**src/rtl/pad_pkg.sv**
```systemverilog
// Shared definitions for the GPIO pad-ring sequencer: FSM state encoding,
// drive-mode constants and pad-ring geometry.
package pad_pkg;

    // Power-on ramp states followed by the runtime per-pad config sequence.
    typedef enum logic [2:0] {
        S_OFF     = 3'd0,
        S_EN_IO   = 3'd1,
        S_EN_H    = 3'd2,
        S_REL     = 3'd3,
        S_RUN     = 3'd4,
        S_CFG_HLD = 3'd5,
        S_CFG_UPD = 3'd6,
        S_CFG_REL = 3'd7
    } pad_seq_state_e;

    // Strong pull-up / strong pull-down drive mode.
    localparam logic [2:0] DM_STRONG = 3'b110;

    // Ring geometry: four sides of nine pads, flat index = side*9 + pad.
    localparam int PADS_PER_SIDE = 9;
    localparam int WE = 0;
    localparam int NO = 1;
    localparam int EA = 2;
    localparam int SO = 3;

    // Width of the pad index on the config request interface.
    localparam int PAD_IDX_W = 6;

    // Flat pad index from side and position along that side.
    function automatic int pad_flat_index(input int side, input int pad);
        return side * PADS_PER_SIDE + pad;
    endfunction

endpackage

```
**src/rtl/pad_ring_seq.sv**
```systemverilog
// Power-on sequencer and runtime drive-mode controller for the GPIO pad ring.
// Ramps enable_vddio, then enable_h, then releases the pad holds, and after
// that services dm/slow writes to one pad at a time by holding that pad,
// updating its config, and releasing it again. Every output is a register.
module pad_ring_seq
    import pad_pkg::*;
#(
    parameter int         NUM_PADS    = 36,   // at most 2**PAD_IDX_W
    parameter int         STEP_CYCLES = 256,  // >= 1
    parameter int         HOLD_CYCLES = 16,   // >= 1
    parameter logic [2:0] DM_RESET    = DM_STRONG
) (
    input  logic                    clk_i,
    input  logic                    rst_ni,
    input  logic                    cfg_valid_i,
    output logic                    cfg_ready_o,
    input  logic [PAD_IDX_W-1:0]    cfg_pad_i,
    input  logic [2:0]              cfg_dm_i,
    input  logic                    cfg_slow_i,
    output logic                    cfg_err_o,
    output logic                    ramp_done_o,
    output logic                    pad_en_vddio_o,
    output logic                    pad_en_h_o,
    output logic [NUM_PADS-1:0]     pad_hld_h_n_o,
    output logic [3*NUM_PADS-1:0]   pad_dm_o,
    output logic [NUM_PADS-1:0]     pad_slow_o
);

    localparam int CNT_MAX = (STEP_CYCLES > HOLD_CYCLES) ? STEP_CYCLES : HOLD_CYCLES;
    localparam int CNT_W   = $clog2(CNT_MAX + 1);

    // A waiting state spends LOAD+1 cycles: it is entered with LOAD and
    // leaves on the cycle the counter is already zero.
    localparam logic [CNT_W-1:0]     STEP_LOAD = CNT_W'(STEP_CYCLES - 1);
    localparam logic [CNT_W-1:0]     HOLD_LOAD = CNT_W'(HOLD_CYCLES - 1);
    localparam logic [CNT_W-1:0]     CNT_ONE   = CNT_W'(1);
    localparam logic [PAD_IDX_W:0]   NUM_PADS_W = (PAD_IDX_W + 1)'(NUM_PADS);

    pad_seq_state_e             state_reg, state_next;
    logic [CNT_W-1:0]           cnt_reg, cnt_next;
    logic                       en_vddio_reg, en_vddio_next;
    logic                       en_h_reg, en_h_next;
    logic [NUM_PADS-1:0]        hld_reg, hld_next;
    logic [3*NUM_PADS-1:0]      dm_reg, dm_next;
    logic [NUM_PADS-1:0]        slow_reg, slow_next;
    logic                       ready_reg, ready_next;
    logic                       err_reg, err_next;
    logic                       done_reg, done_next;
    logic [PAD_IDX_W-1:0]       pad_lat_reg, pad_lat_next;
    logic [2:0]                 dm_lat_reg, dm_lat_next;
    logic                       slow_lat_reg, slow_lat_next;

    logic                       accept;
    logic                       pad_in_range;
    logic                       cnt_zero;
    logic [NUM_PADS-1:0]        req_sel;
    logic [NUM_PADS-1:0]        lat_sel;
    logic [3*NUM_PADS-1:0]      dm_upd;
    logic [NUM_PADS-1:0]        slow_upd;

    assign accept       = ready_reg & cfg_valid_i;
    assign pad_in_range = ({1'b0, cfg_pad_i} < NUM_PADS_W);
    assign cnt_zero     = (cnt_reg == '0);

    // Per-pad one-hot selects and the config vectors with the latched pad
    // replaced; out-of-range indices select nothing.
    genvar gi;
    generate
        for (gi = 0; gi < NUM_PADS; gi++) begin : g_pad
            assign req_sel[gi]          = (cfg_pad_i == PAD_IDX_W'(gi));
            assign lat_sel[gi]          = (pad_lat_reg == PAD_IDX_W'(gi));
            assign dm_upd[3*gi +: 3]    = lat_sel[gi] ? dm_lat_reg : dm_reg[3*gi +: 3];
            assign slow_upd[gi]         = lat_sel[gi] ? slow_lat_reg : slow_reg[gi];
        end
    endgenerate

    // Next-state and next-output logic; outputs are computed for the state
    // being entered so they appear registered on entry.
    always_comb begin
        state_next    = state_reg;
        cnt_next      = cnt_reg;
        en_vddio_next = en_vddio_reg;
        en_h_next     = en_h_reg;
        hld_next      = hld_reg;
        dm_next       = dm_reg;
        slow_next     = slow_reg;
        ready_next    = 1'b0;
        err_next      = 1'b0;
        done_next     = done_reg;
        pad_lat_next  = pad_lat_reg;
        dm_lat_next   = dm_lat_reg;
        slow_lat_next = slow_lat_reg;

        case (state_reg)
            S_OFF: begin
                state_next    = S_EN_IO;
                cnt_next      = STEP_LOAD;
                en_vddio_next = 1'b1;
            end
            S_EN_IO: begin
                if (cnt_zero) begin
                    state_next = S_EN_H;
                    cnt_next   = STEP_LOAD;
                    en_h_next  = 1'b1;
                end else begin
                    cnt_next = cnt_reg - CNT_ONE;
                end
            end
            S_EN_H: begin
                if (cnt_zero) begin
                    state_next = S_REL;
                    cnt_next   = STEP_LOAD;
                    hld_next   = '1;
                end else begin
                    cnt_next = cnt_reg - CNT_ONE;
                end
            end
            S_REL: begin
                if (cnt_zero) begin
                    state_next = S_RUN;
                    done_next  = 1'b1;
                    ready_next = 1'b1;
                end else begin
                    cnt_next = cnt_reg - CNT_ONE;
                end
            end
            S_RUN: begin
                ready_next = 1'b1;
                if (accept) begin
                    if (pad_in_range) begin
                        state_next    = S_CFG_HLD;
                        cnt_next      = HOLD_LOAD;
                        ready_next    = 1'b0;
                        hld_next      = hld_reg & ~req_sel;
                        pad_lat_next  = cfg_pad_i;
                        dm_lat_next   = cfg_dm_i;
                        slow_lat_next = cfg_slow_i;
                    end else begin
                        err_next = 1'b1;
                    end
                end
            end
            S_CFG_HLD: begin
                if (cnt_zero) begin
                    state_next = S_CFG_UPD;
                end else begin
                    cnt_next = cnt_reg - CNT_ONE;
                end
            end
            S_CFG_UPD: begin
                state_next = S_CFG_REL;
                cnt_next   = HOLD_LOAD;
                dm_next    = dm_upd;
                slow_next  = slow_upd;
                hld_next   = hld_reg | lat_sel;
            end
            S_CFG_REL: begin
                if (cnt_zero) begin
                    state_next = S_RUN;
                    ready_next = 1'b1;
                end else begin
                    cnt_next = cnt_reg - CNT_ONE;
                end
            end
            default: begin
                state_next = S_OFF;
            end
        endcase
    end

    // State, counter and output registers; reset forces the ring fully off.
    always_ff @(posedge clk_i or negedge rst_ni) begin
        if (!rst_ni) begin
            state_reg    <= S_OFF;
            cnt_reg      <= '0;
            en_vddio_reg <= 1'b0;
            en_h_reg     <= 1'b0;
            hld_reg      <= '0;
            dm_reg       <= {NUM_PADS{DM_RESET}};
            slow_reg     <= '0;
            ready_reg    <= 1'b0;
            err_reg      <= 1'b0;
            done_reg     <= 1'b0;
            pad_lat_reg  <= '0;
            dm_lat_reg   <= '0;
            slow_lat_reg <= 1'b0;
        end else begin
            state_reg    <= state_next;
            cnt_reg      <= cnt_next;
            en_vddio_reg <= en_vddio_next;
            en_h_reg     <= en_h_next;
            hld_reg      <= hld_next;
            dm_reg       <= dm_next;
            slow_reg     <= slow_next;
            ready_reg    <= ready_next;
            err_reg      <= err_next;
            done_reg     <= done_next;
            pad_lat_reg  <= pad_lat_next;
            dm_lat_reg   <= dm_lat_next;
            slow_lat_reg <= slow_lat_next;
        end
    end

    assign cfg_ready_o    = ready_reg;
    assign cfg_err_o      = err_reg;
    assign ramp_done_o    = done_reg;
    assign pad_en_vddio_o = en_vddio_reg;
    assign pad_en_h_o     = en_h_reg;
    assign pad_hld_h_n_o  = hld_reg;
    assign pad_dm_o       = dm_reg;
    assign pad_slow_o     = slow_reg;

endmodule

```
**config.mk**
```make
export PLATFORM = ihp-sg13g2
export DESIGN_NAME = pad_ring_seq
export DESIGN_NICKNAME = d
export VERILOG_FILES = /design/src/rtl/pad_pkg.sv /design/src/rtl/pad_ring_seq.sv
export SDC_FILE = /design/constraint.sdc
export NUM_CORES = 1
export LEC_CHECK = 0
export ABC_AREA = 1
export BUFFER_PORTS_ARGS = -buffer_cell sg13g2_buf_2
export CAP_MARGIN = 20
export CORE_ASPECT_RATIO = 0.9
export CORE_UTILIZATION = 60
export DETAILED_ROUTE_END_ITERATION = 10
export HOLD_SLACK_MARGIN = 0.1
export PLACE_DENSITY = 0.88
export SETUP_SLACK_MARGIN = 0.02
export SKIP_LAST_GASP = 1
export SLEW_MARGIN = 20
export SYNTH_ARGS = -nofsm -noshare
export SYNTH_HDL_FRONTEND = slang
export SYNTH_SLANG_ARGS = --single-unit
```
**constraint.sdc**
```tcl
create_clock -name clk_i -period 2.07 [get_ports clk_i]
set_input_delay 0.207 -clock clk_i [delete_from_list [all_inputs] [get_ports clk_i]]
set_output_delay 0.207 -clock clk_i [all_outputs]
set_load 0.03 [all_outputs]
```
# Word-level counts from Yosys, hierarchy flattened
# Index checks and enable logic that the tools add are counted.
# W data, S select, Z words.
dict set report totals {
  ff_bits 207
  latch_bits 0
  mem_bits_rw 0
  romBits 0
  output_inout_bits 185
  elab_cells 245
  n_memories 0
}
dict set report op_classes {
  add_sub_neg 1
  multipliers 0
  n_div 0
  magnitude_cmp 1
  n_eq_ne 84
  shifts 0
  n_mux 22
  bitwise 4
  n_reduce_logical 50
}
# cell count
set op_table {}
lappend op_table {{$eq A6 B5 Y1 const B} 32}
lappend op_table {{$mux W36} 3}
lappend op_table {{$pmux W36 S3} 1}
lappend op_table {{$eq A6 B4 Y1 const B} 16}
lappend op_table {{$reduce_and A2 Y1} 38}
lappend op_table {{$eq A6 B3 Y1 const B} 8}
lappend op_table {{$eq A6 B6 Y1 const B} 8}
lappend op_table {{$pmux W9 S5} 1}
lappend op_table {{$and A36 B36 Y36} 1}
lappend op_table {{$mux W9} 4}
lappend op_table {{$not A36 Y36} 1}
lappend op_table {{$or A36 B36 Y36} 1}
lappend op_table {{$eq A6 B2 Y1 const B} 4}
lappend op_table {{$pmux W3 S7} 1}
lappend op_table {{$mux W3} 6}
lappend op_table {{$eq A3 B3 Y1 const B} 4}
lappend op_table {{$eq A6 B1 Y1 const B} 2}
lappend op_table {{$logic_not A6 Y1} 2}
lappend op_table {{$ne A2 B2 Y1 const B} 6}
lappend op_table {{$logic_not A9 Y1} 1}
lappend op_table {{$sub A9 B1 Y9 const B} 1}
lappend op_table {{$eq A3 B2 Y1 const B} 2}
lappend op_table {{$lt A6 B6 Y1 const B} 1}
lappend op_table {{$reduce_and A3 Y1} 2}
lappend op_table {{11 further kinds} 16}

# Depth between registers and ports, before layout
# Gate-level depths: netlist of the first run.
dict set report depth {
  ltp_word 6
  mapped_depth 12
  ltp_nobuf 9
}

# Worst setup path before layout of the first run
# OpenSTA, ideal clock, no wires.
dict set report synth_path {
  path_type {register to register}
  startpoint {reg cnt_reg[0]}
  endpoint {reg hld_reg[22], in the netlist pad_hld_h_n_o[22]}
  t_arrival_ns 1.165
  required_time_ns 1.951
  slack_ns 0.786
  stages_incl_launch_ff 12
  synth_period_minus_slack_ns 1.284
  path_cell_list {dfrbpq_1 nor2_2 nand4_1 nor3_2 nand3_1 nand2_2 buf_8 nand2_2 buf_8 buf_16 nand2_2 nand2_2}
}
dict set report synth_via {
  elab_chain_len 3
}
# item line
set synth_lines {}
lappend synth_lines {{from (decl)} pad_ring_seq.sv:40} ;# logic [CNT_W-1:0] cnt_reg, cnt_next;
lappend synth_lines {{from (signal assigned)} pad_ring_seq.sv:189} ;# cnt_reg <= cnt_next;
lappend synth_lines {{$logic_not A9 Y1} pad_ring_seq.sv:63} ;# assign cnt_zero = (cnt_reg == '0);
lappend synth_lines {{$ne A2 B2 Y1 (no line)} -}
lappend synth_lines {{$reduce_and A4 Y1 (no line)} -}
lappend synth_lines {{to (signal assigned)} pad_ring_seq.sv:192} ;# hld_reg <= hld_next;
lappend synth_lines {{to (decl)} pad_ring_seq.sv:43} ;# logic [NUM_PADS-1:0] hld_reg, hld_next;
# No other way between the ends.
# A chain may end at the register's enable or synchronous reset.

# Final worst setup path of the first run
dict set report layout_path {
  startpoint {reg cnt_reg[0]}
  endpoint {reg hld_reg[7], in the netlist pad_hld_h_n_o[7]}
}
# Same word-level chain as after synthesis.

==> reports/results.tsv, run 1 <==
metric	value	unit
outcome	finished, final reports clean	
area fraction in compound gates after synthesis	0.107	
share of layout cells above drive strength 1	0.221	
Synth cell types	27	
initial core utilization	0.614	
PortBufs	197	
worst slew pin tran	0.531	ns
All-Layer GR Usage	0.116	
Skew-Pair Late Insertion Delay	0.30	ns
Synth Cell Area	17500	um^2
Die Ht	197	um
Final Hold Fails	0	
Critical R2R Capture	pad_hld_h_n_o[7]	
Tcrit/Tclk final	0.819	
Power Total	17.1	mW
first-pass GRT wire length	58.5	mm
CTS-repair resized insts	0	
multiplexer share of the synthesized area	0.00207	
CTS H-tree lvls	2	
Metal4 wire length	1.61	mm
Die ar.	42400	um^2
NumNets Final	1380	
root buffer cell	buf_8	
ranking of synthesized cells by area	dfrbpq_1, nand2_1, o21ai_1	
largest area contributor in the netlist	dfrbpq_1	
P_leak	625	nW
WL Metal3	17.7	mm
RSZ-0062 raised after global routing	no	
Detailed Place HPWL	30.1	mm
Slew Viols, Final	0	
FF/Latch Area	10100	um^2
Synth Warn #	1	
DRT Wirelength	38.5	mm
area delta synth->final	19.3	%
largest net degree at the start of global routing	9	
max reg flops	108	
Crit Path Category	register to register	
CTS Sinks	207	
synth cell count leaders	nand2_1, dfrbpq_1, o21ai_1	
Worst Setup Start Kind	register	
xor/xnor share of the synthesized area	0.000829	
final setup skew	0.00939	ns
Filler cells	1216	
Remaining DRCs	0	
Multi-input gate area	6010	um^2
crit end category	register	
routability cong.	0.542	
Seq/Total Area, Yosys	0.579	
FMAX	590	MHz
worst rel slew slack	0.788	
Final setup viols	0	
#FFs+latches synth	207	
die width	215	um
Setup crit start	cnt_reg[0]	
vias in the first global route	8297	
max-fanout violation count	0	
most frequent cell after synthesis	nand2_1	
WHS Endpoint	slow_lat_reg	
Clock Path Buffers	3	
cell area power density	816	nW/um^2
R2R depth	10	
Critical R2R Launch	cnt_reg[0]	
Mean Syn Cell Area	16.1	um^2
Synth top area share	0.579	
largest family of logic cells by synthesized area	simple AND/OR/NAND/NOR gates	
Non-Filler Instances	1368	
Net Count, Synth	1099	
worst reg2reg setup slack	0.37	ns
simple-gate portion of the synthesized area	0.233	
diodes inserted	0	
vias per cell	6.16	
CTS buffer count	31	
arrival time at the worst endpoint	1.87	ns
leading register cell type out of synthesis	dfrbpq_1	
max-cap violations	0	
Row Count	42	
Syn Inst Count	1086	
worst-path fanout max	7	
Wirelength per Cell	28.2	um
crit path time final	1.70	ns
TritonCTS clock tree	done	
tapcells inserted	0	
TritonRoute pass-1 iters	5	
count of routing violations after the opening detailed-route iteration	570	
top sig layer	Metal5	
DRT Metal2 WL	19.2	mm
Hold Path Origin	cfg_slow_i	
vias post-DR	8425	
total grt overflow	0	
CTS clk-pin slew, worst paths	0.03	ns
Worst Path Required	2.25	ns
Cells on Worst Hold Path	3	
Core Area	28500	um^2
initial antenna violation count	0	
Post-Place Cells	1333	
Peak VDD IR	0.0205	V
io pins	198	
worst hold path type	input port to register	
setup TNS	0	ns
Detail Route Antenna Nets	0	
==> report_power, final <==
group	internal (mW)	switching (mW)	total [mW]
Clock	2.13	1.12	3.25
Combinational	1.80	3.63	5.43
Sequential	7.66	0.712	8.37
==> layout by cell type (no fill, tap or decap), types with 2 or more instances in the layout <==
| master | n |
|---|---|
| a21o_1 | 2 |
| nor3_1 | 18 |
| inv_1 | 115 |
| nand3_1 | 54 |
| a21oi_1 | 38 |
| and3_1 | 5 |
| buf_2 | 200 |
| buf_8 | 7 |
| nand2b_1 | 21 |
| buf_16 | 28 |
| nor2_1 | 49 |
| nor3_2 | 3 |
| buf_1 | 117 |
| dfrbpq_1 | 207 |
| nand2_2 | 63 |
| nand3b_1 | 10 |
| nor2b_1 | 11 |
| nor4_1 | 3 |
| o21ai_1 | 165 |
| nand2_1 | 239 |
| mux2_1 | 2 |
| nand4_1 | 6 |
==> worst max-delay path by stage <==
stage | cells after the start | slack (ns) | endpoint
finish | 10 | 0.37 | pad_hld_h_n_o[7]
CTS | 10 | 0.39 | pad_hld_h_n_o[7]
detailed placement | 11 | 0.22 | pad_hld_h_n_o[7]
global route | 9 | 0.24 | pad_hld_h_n_o[14]
floorplan | 11 | 0.79 | pad_hld_h_n_o[22]
global placement | 11 | 0.32 | pad_hld_h_n_o[7]
==> kinds of logic (layout without fill, tap and decap cells) <==
| kind of cell | Yosys count | count (layout) |
|---|---|---|
| AND/OR/NAND/NOR | 484 | 484 |
| XOR/XNOR | 1 | 1 |
| flip-flops | 207 | 207 |
| AO/OA/AOI/OAI | 206 | 206 |
| multiplexers | 2 | 2 |
| buffers and inverters | 186 | 468 |
==> area by class of cell <==
cell class	instances	area share
multi-input combinational	693	0.288
timing repair buffer	320	0.131
clock buffer	33	0.0665
sequential	207	0.485
clock inverter	1	0.000261
inverter	114	0.0297
==> worst max-delay path, cell delays in order, from the launching register on <==
cell      delay, ns
dfrbpq_1       0.19
nor2_2         0.09
nand4_1        0.19
nor3_2         0.17
nand3_1        0.22
nand2_2        0.13
nand2_2        0.15
buf_2          0.19
buf_1          0.15
nand2_1        0.05
nand2_1        0.05
==> layer usage <==
metal | track usage | vias to the layer above
Metal1 | - | 4205
Metal2 | 0.284 | 3911
Metal3 | 0.189 | 305
Metal4 | 0.00133 | 4
Metal5 | 0 | -
==> stage by stage <==
step / worst slack [ns] / util / cell area (um^2) / hold slack [ns]
3_5_place_dp: 0.224 / 0.683 / 19500 / 0.280
6_report: 0.375 / 0.733 / 20900 / 0.114
3_3_place_gp: 0.316 / 0.683 / 19500 / 0.273
2_1_floorplan: 0.786 / - / 17500 / 0.268
4_1_cts: 0.394 / 0.732 / 20900 / 0.106
5_1_grt: 0.238 / 0.733 / 20900 / 0.105
==> repair_timing <==
item	in CTS	in global routing
hold buffers	0	1
setup buffers	0	0
hold endpoints to repair	0	1
Power figures use the tool's default switching activity.
==> run 2: changes to the inputs <==
--- a/config.mk
+++ b/config.mk
@@ -9,10 +9,10 @@
 export BUFFER_PORTS_ARGS = -buffer_cell sg13g2_buf_2
 export CAP_MARGIN = 20
 export CORE_ASPECT_RATIO = 0.9
-export CORE_UTILIZATION = 60
+export CORE_UTILIZATION = 50
 export DETAILED_ROUTE_END_ITERATION = 10
 export HOLD_SLACK_MARGIN = 0.1
-export PLACE_DENSITY = 0.88
+export PLACE_DENSITY = 0.78
 export SETUP_SLACK_MARGIN = 0.02
 export SKIP_LAST_GASP = 1
 export SLEW_MARGIN = 20
==> constraint.sdc (replaced) <==
create_clock -name clk_i -period 1.48 [get_ports clk_i]
set_input_delay 0.148 -clock clk_i [delete_from_list [all_inputs] [get_ports clk_i]]
set_output_delay 0.148 -clock clk_i [all_outputs]
set_load 0.03 [all_outputs]
==> run 2 against run 1 <==
Effect of this change:
- flip-flop and latch count unchanged
- global-route usage down 1.2 points
- clock power up 40%
- highest routed layer is now Metal4
==> reports/results.tsv, run 2 (synthesized netlist as in run 1, its figures left out) <==
metric	value	unit	change
Peak VDD IR	0.0225	V	+9.8%
total grt overflow	0		unchanged
worst hold path type	input port to register		
setup TNS	0	ns	unchanged
outcome	finished, final reports clean		
WL Metal3	18.5	mm	+4.9%
FMAX	722	MHz	
share of power burned in registers	0.486		-0.005
cell area power density	1120	nW/um^2	+37%
initial antenna violation count	0		unchanged
Tcrit/Tclk final	0.936		
vias per cell	5.92		-3.8%
diodes inserted	0		unchanged
count of routing violations after the opening detailed-route iteration	505		-11%
post-layout instance area	21500	um^2	+3.0%
tapcells inserted	0		unchanged
max-cap violations	0		unchanged
clock network fraction of total power	0.189		-0.002
Core Area	34200	um^2	+20%
worst rel slew slack	0.864		+0.0761
PortBufs	197		unchanged
P_int	16.4	mW	+42%
post-place instance area	19800	um^2	+1.7%
Finished Core Util	0.629		-0.104
P_leak	939	nW	+50%
crit end category	register		
routability cong.	0.539		-0.61%
Final Hold Fails	0		unchanged
first-pass GRT wire length	60.8	mm	+4.0%
final setup skew	0.00829	ns	-0.00110 ns
Non-Filler Instances	1414		+3.4%
NumNets Final	1426		+3.3%
TritonCTS clock tree	done		
crit path time final	1.39	ns	
worst-path fanout max	8		+1
All-Layer GR Usage	0.105		-0.0117
CTS clk-pin slew, worst paths	0.03	ns	about the same
max reg flops	108		unchanged
Sw Pwr	7.71	mW	+41%
arrival time at the worst endpoint	1.56	ns	-0.31 ns
Wirelength per Cell	28.4	um	+0.85%
RSZ-0062 raised after global routing	yes		
Filler cells	1713		+41%
largest net degree at the start of global routing	9		unchanged
Skew-Pair Late Insertion Delay	0.30	ns	about the same
most frequent cells in the layout	nand2_1, buf_2, dfrbpq_1, o21ai_1, buf_1		
CTS buffer count	31		unchanged
Slew Viols, Final	0		unchanged
Detail Route Antenna Nets	0		unchanged
Setup WS post-layout	0.0947	ns	-0.280 ns
TritonRoute pass-1 iters	5		unchanged
Remaining DRCs	0		unchanged
initial core utilization	0.512		-0.103
share of layout cells above drive strength 1	0.245		+0.0246
Post-Place Setup Slack	0.000103	ns	-0.223 ns
Metal4 wire length	1.23	mm	-24%
Crit Path Category	input port to register		
Post-Place Cells	1361		+2.1%
Worst Setup Start Kind	input port		
switching share of power	0.319		-0.00110
Die Ht	213	um	+7.8%
CTS Sinks	207		unchanged
area delta synth->final	23.0	%	
Final setup viols	0		unchanged
Detailed Place HPWL	31.4	mm	+4.4%
max-fanout violation count	0		unchanged
Worst Path Required	1.66	ns	-0.59 ns
io pins	198		unchanged
vias in the first global route	8702		+4.9%
most common cell after layout, fill and taps aside	nand2_1		
DRT Wirelength	40.2	mm	+4.2%
Row Count	46		+9.5%
root buffer cell	buf_8		
Die ar.	49300	um^2	+16%
DRT Metal2 WL	20.4	mm	+6.1%
CTS H-tree lvls	2		unchanged
die width	232	um	+8.0%
worst slew pin tran	0.340	ns	-0.191 ns
vias post-DR	8376		-0.58%
share of total power in combinational logic	0.326		+0.008
Clock Path Buffers	3		unchanged
run 2: cell count changes in the layout (fill, tap and decap cells not counted), sizes merged:
cell | before | now
buf | 352 | 390
dlygate4sd3 | 1 | 9
run 2: power groups by stage:
| stage | clock network (mW) | registers [mW] | logic, mW |
|---|---|---|---|
| after global placement | 0 | 11.7 | 7.58 |
| after CTS | 4.60 | 11.7 | 7.83 |
| final | 4.55 | 11.7 | 7.87 |
| after global routing | 4.79 | 11.9 | 8.56 |
| after floorplan | 0 | 12.6 | 4.00 |
| after detailed placement | 0 | 11.8 | 7.77 |
run 2: layout make-up:
| class | count | area (um^2) | share of cell area |
|---|---|---|---|
| Clock buffer | 33 | 1390 | 0.0645 |
| Clock inverter | 1 | 5.44 | 0.000253 |
| Inverter | 114 | 622 | 0.0289 |
| Multi-Input combinational cell | 693 | 6050 | 0.281 |
| Sequential cell | 207 | 10100 | 0.471 |
| Timing Repair Buffer | 366 | 3320 | 0.154 |
run 2: path summary, 6_finish.rpt:
check / start / end / slack [ns] / depth (start not counted)
worst min register to register: pad_dm_o[9] / pad_dm_o[9] / 0.29 / 2
worst min-delay path: cfg_pad_i[0] / pad_lat_reg[0] / 0.13 / 3
worst max-delay path: cfg_pad_i[5] / pad_hld_h_n_o[20] / 0.09 / 9
max in group asynchronous: rst_ni / pad_dm_o[44] / 0.49 / 5
min in group asynchronous: rst_ni / pad_dm_o[96] / 0.45 / 2
worst max register to register: state_reg[0] / cnt_reg[2] / 0.10 / 11
run 2: stage by stage:
step,power (mW),hold WS (ns)
after floorplan,16.6,0.245
after global placement,19.3,0.273
after detailed placement,19.5,0.281
after CTS,24.2,0.102
after global routing,25.3,0.132
final,24.1,0.129
run 2: what timing repair did:
item	4_1_cts	5_1_grt
endpoints found under the setup margin	0	119
resized for setup	0	21
setup buffers	0	10
endpoints found under the hold margin	9	0
hold buffers	9	0
run 2: critical path, stage by stage:
cell           delay, ns
dlygate4sd3_1       0.37
buf_2               0.12
o21ai_1             0.07
nand3_1             0.12
o21ai_1             0.22
buf_8               0.14
buf_1               0.17
nand3_1             0.14
nand2_2             0.06
run 2: per-layer routing:
layer   GRT usage  share of wire
Metal5          0              0
Metal4    0.00152          0.031
Metal3      0.172           0.46
Metal2      0.254           0.51
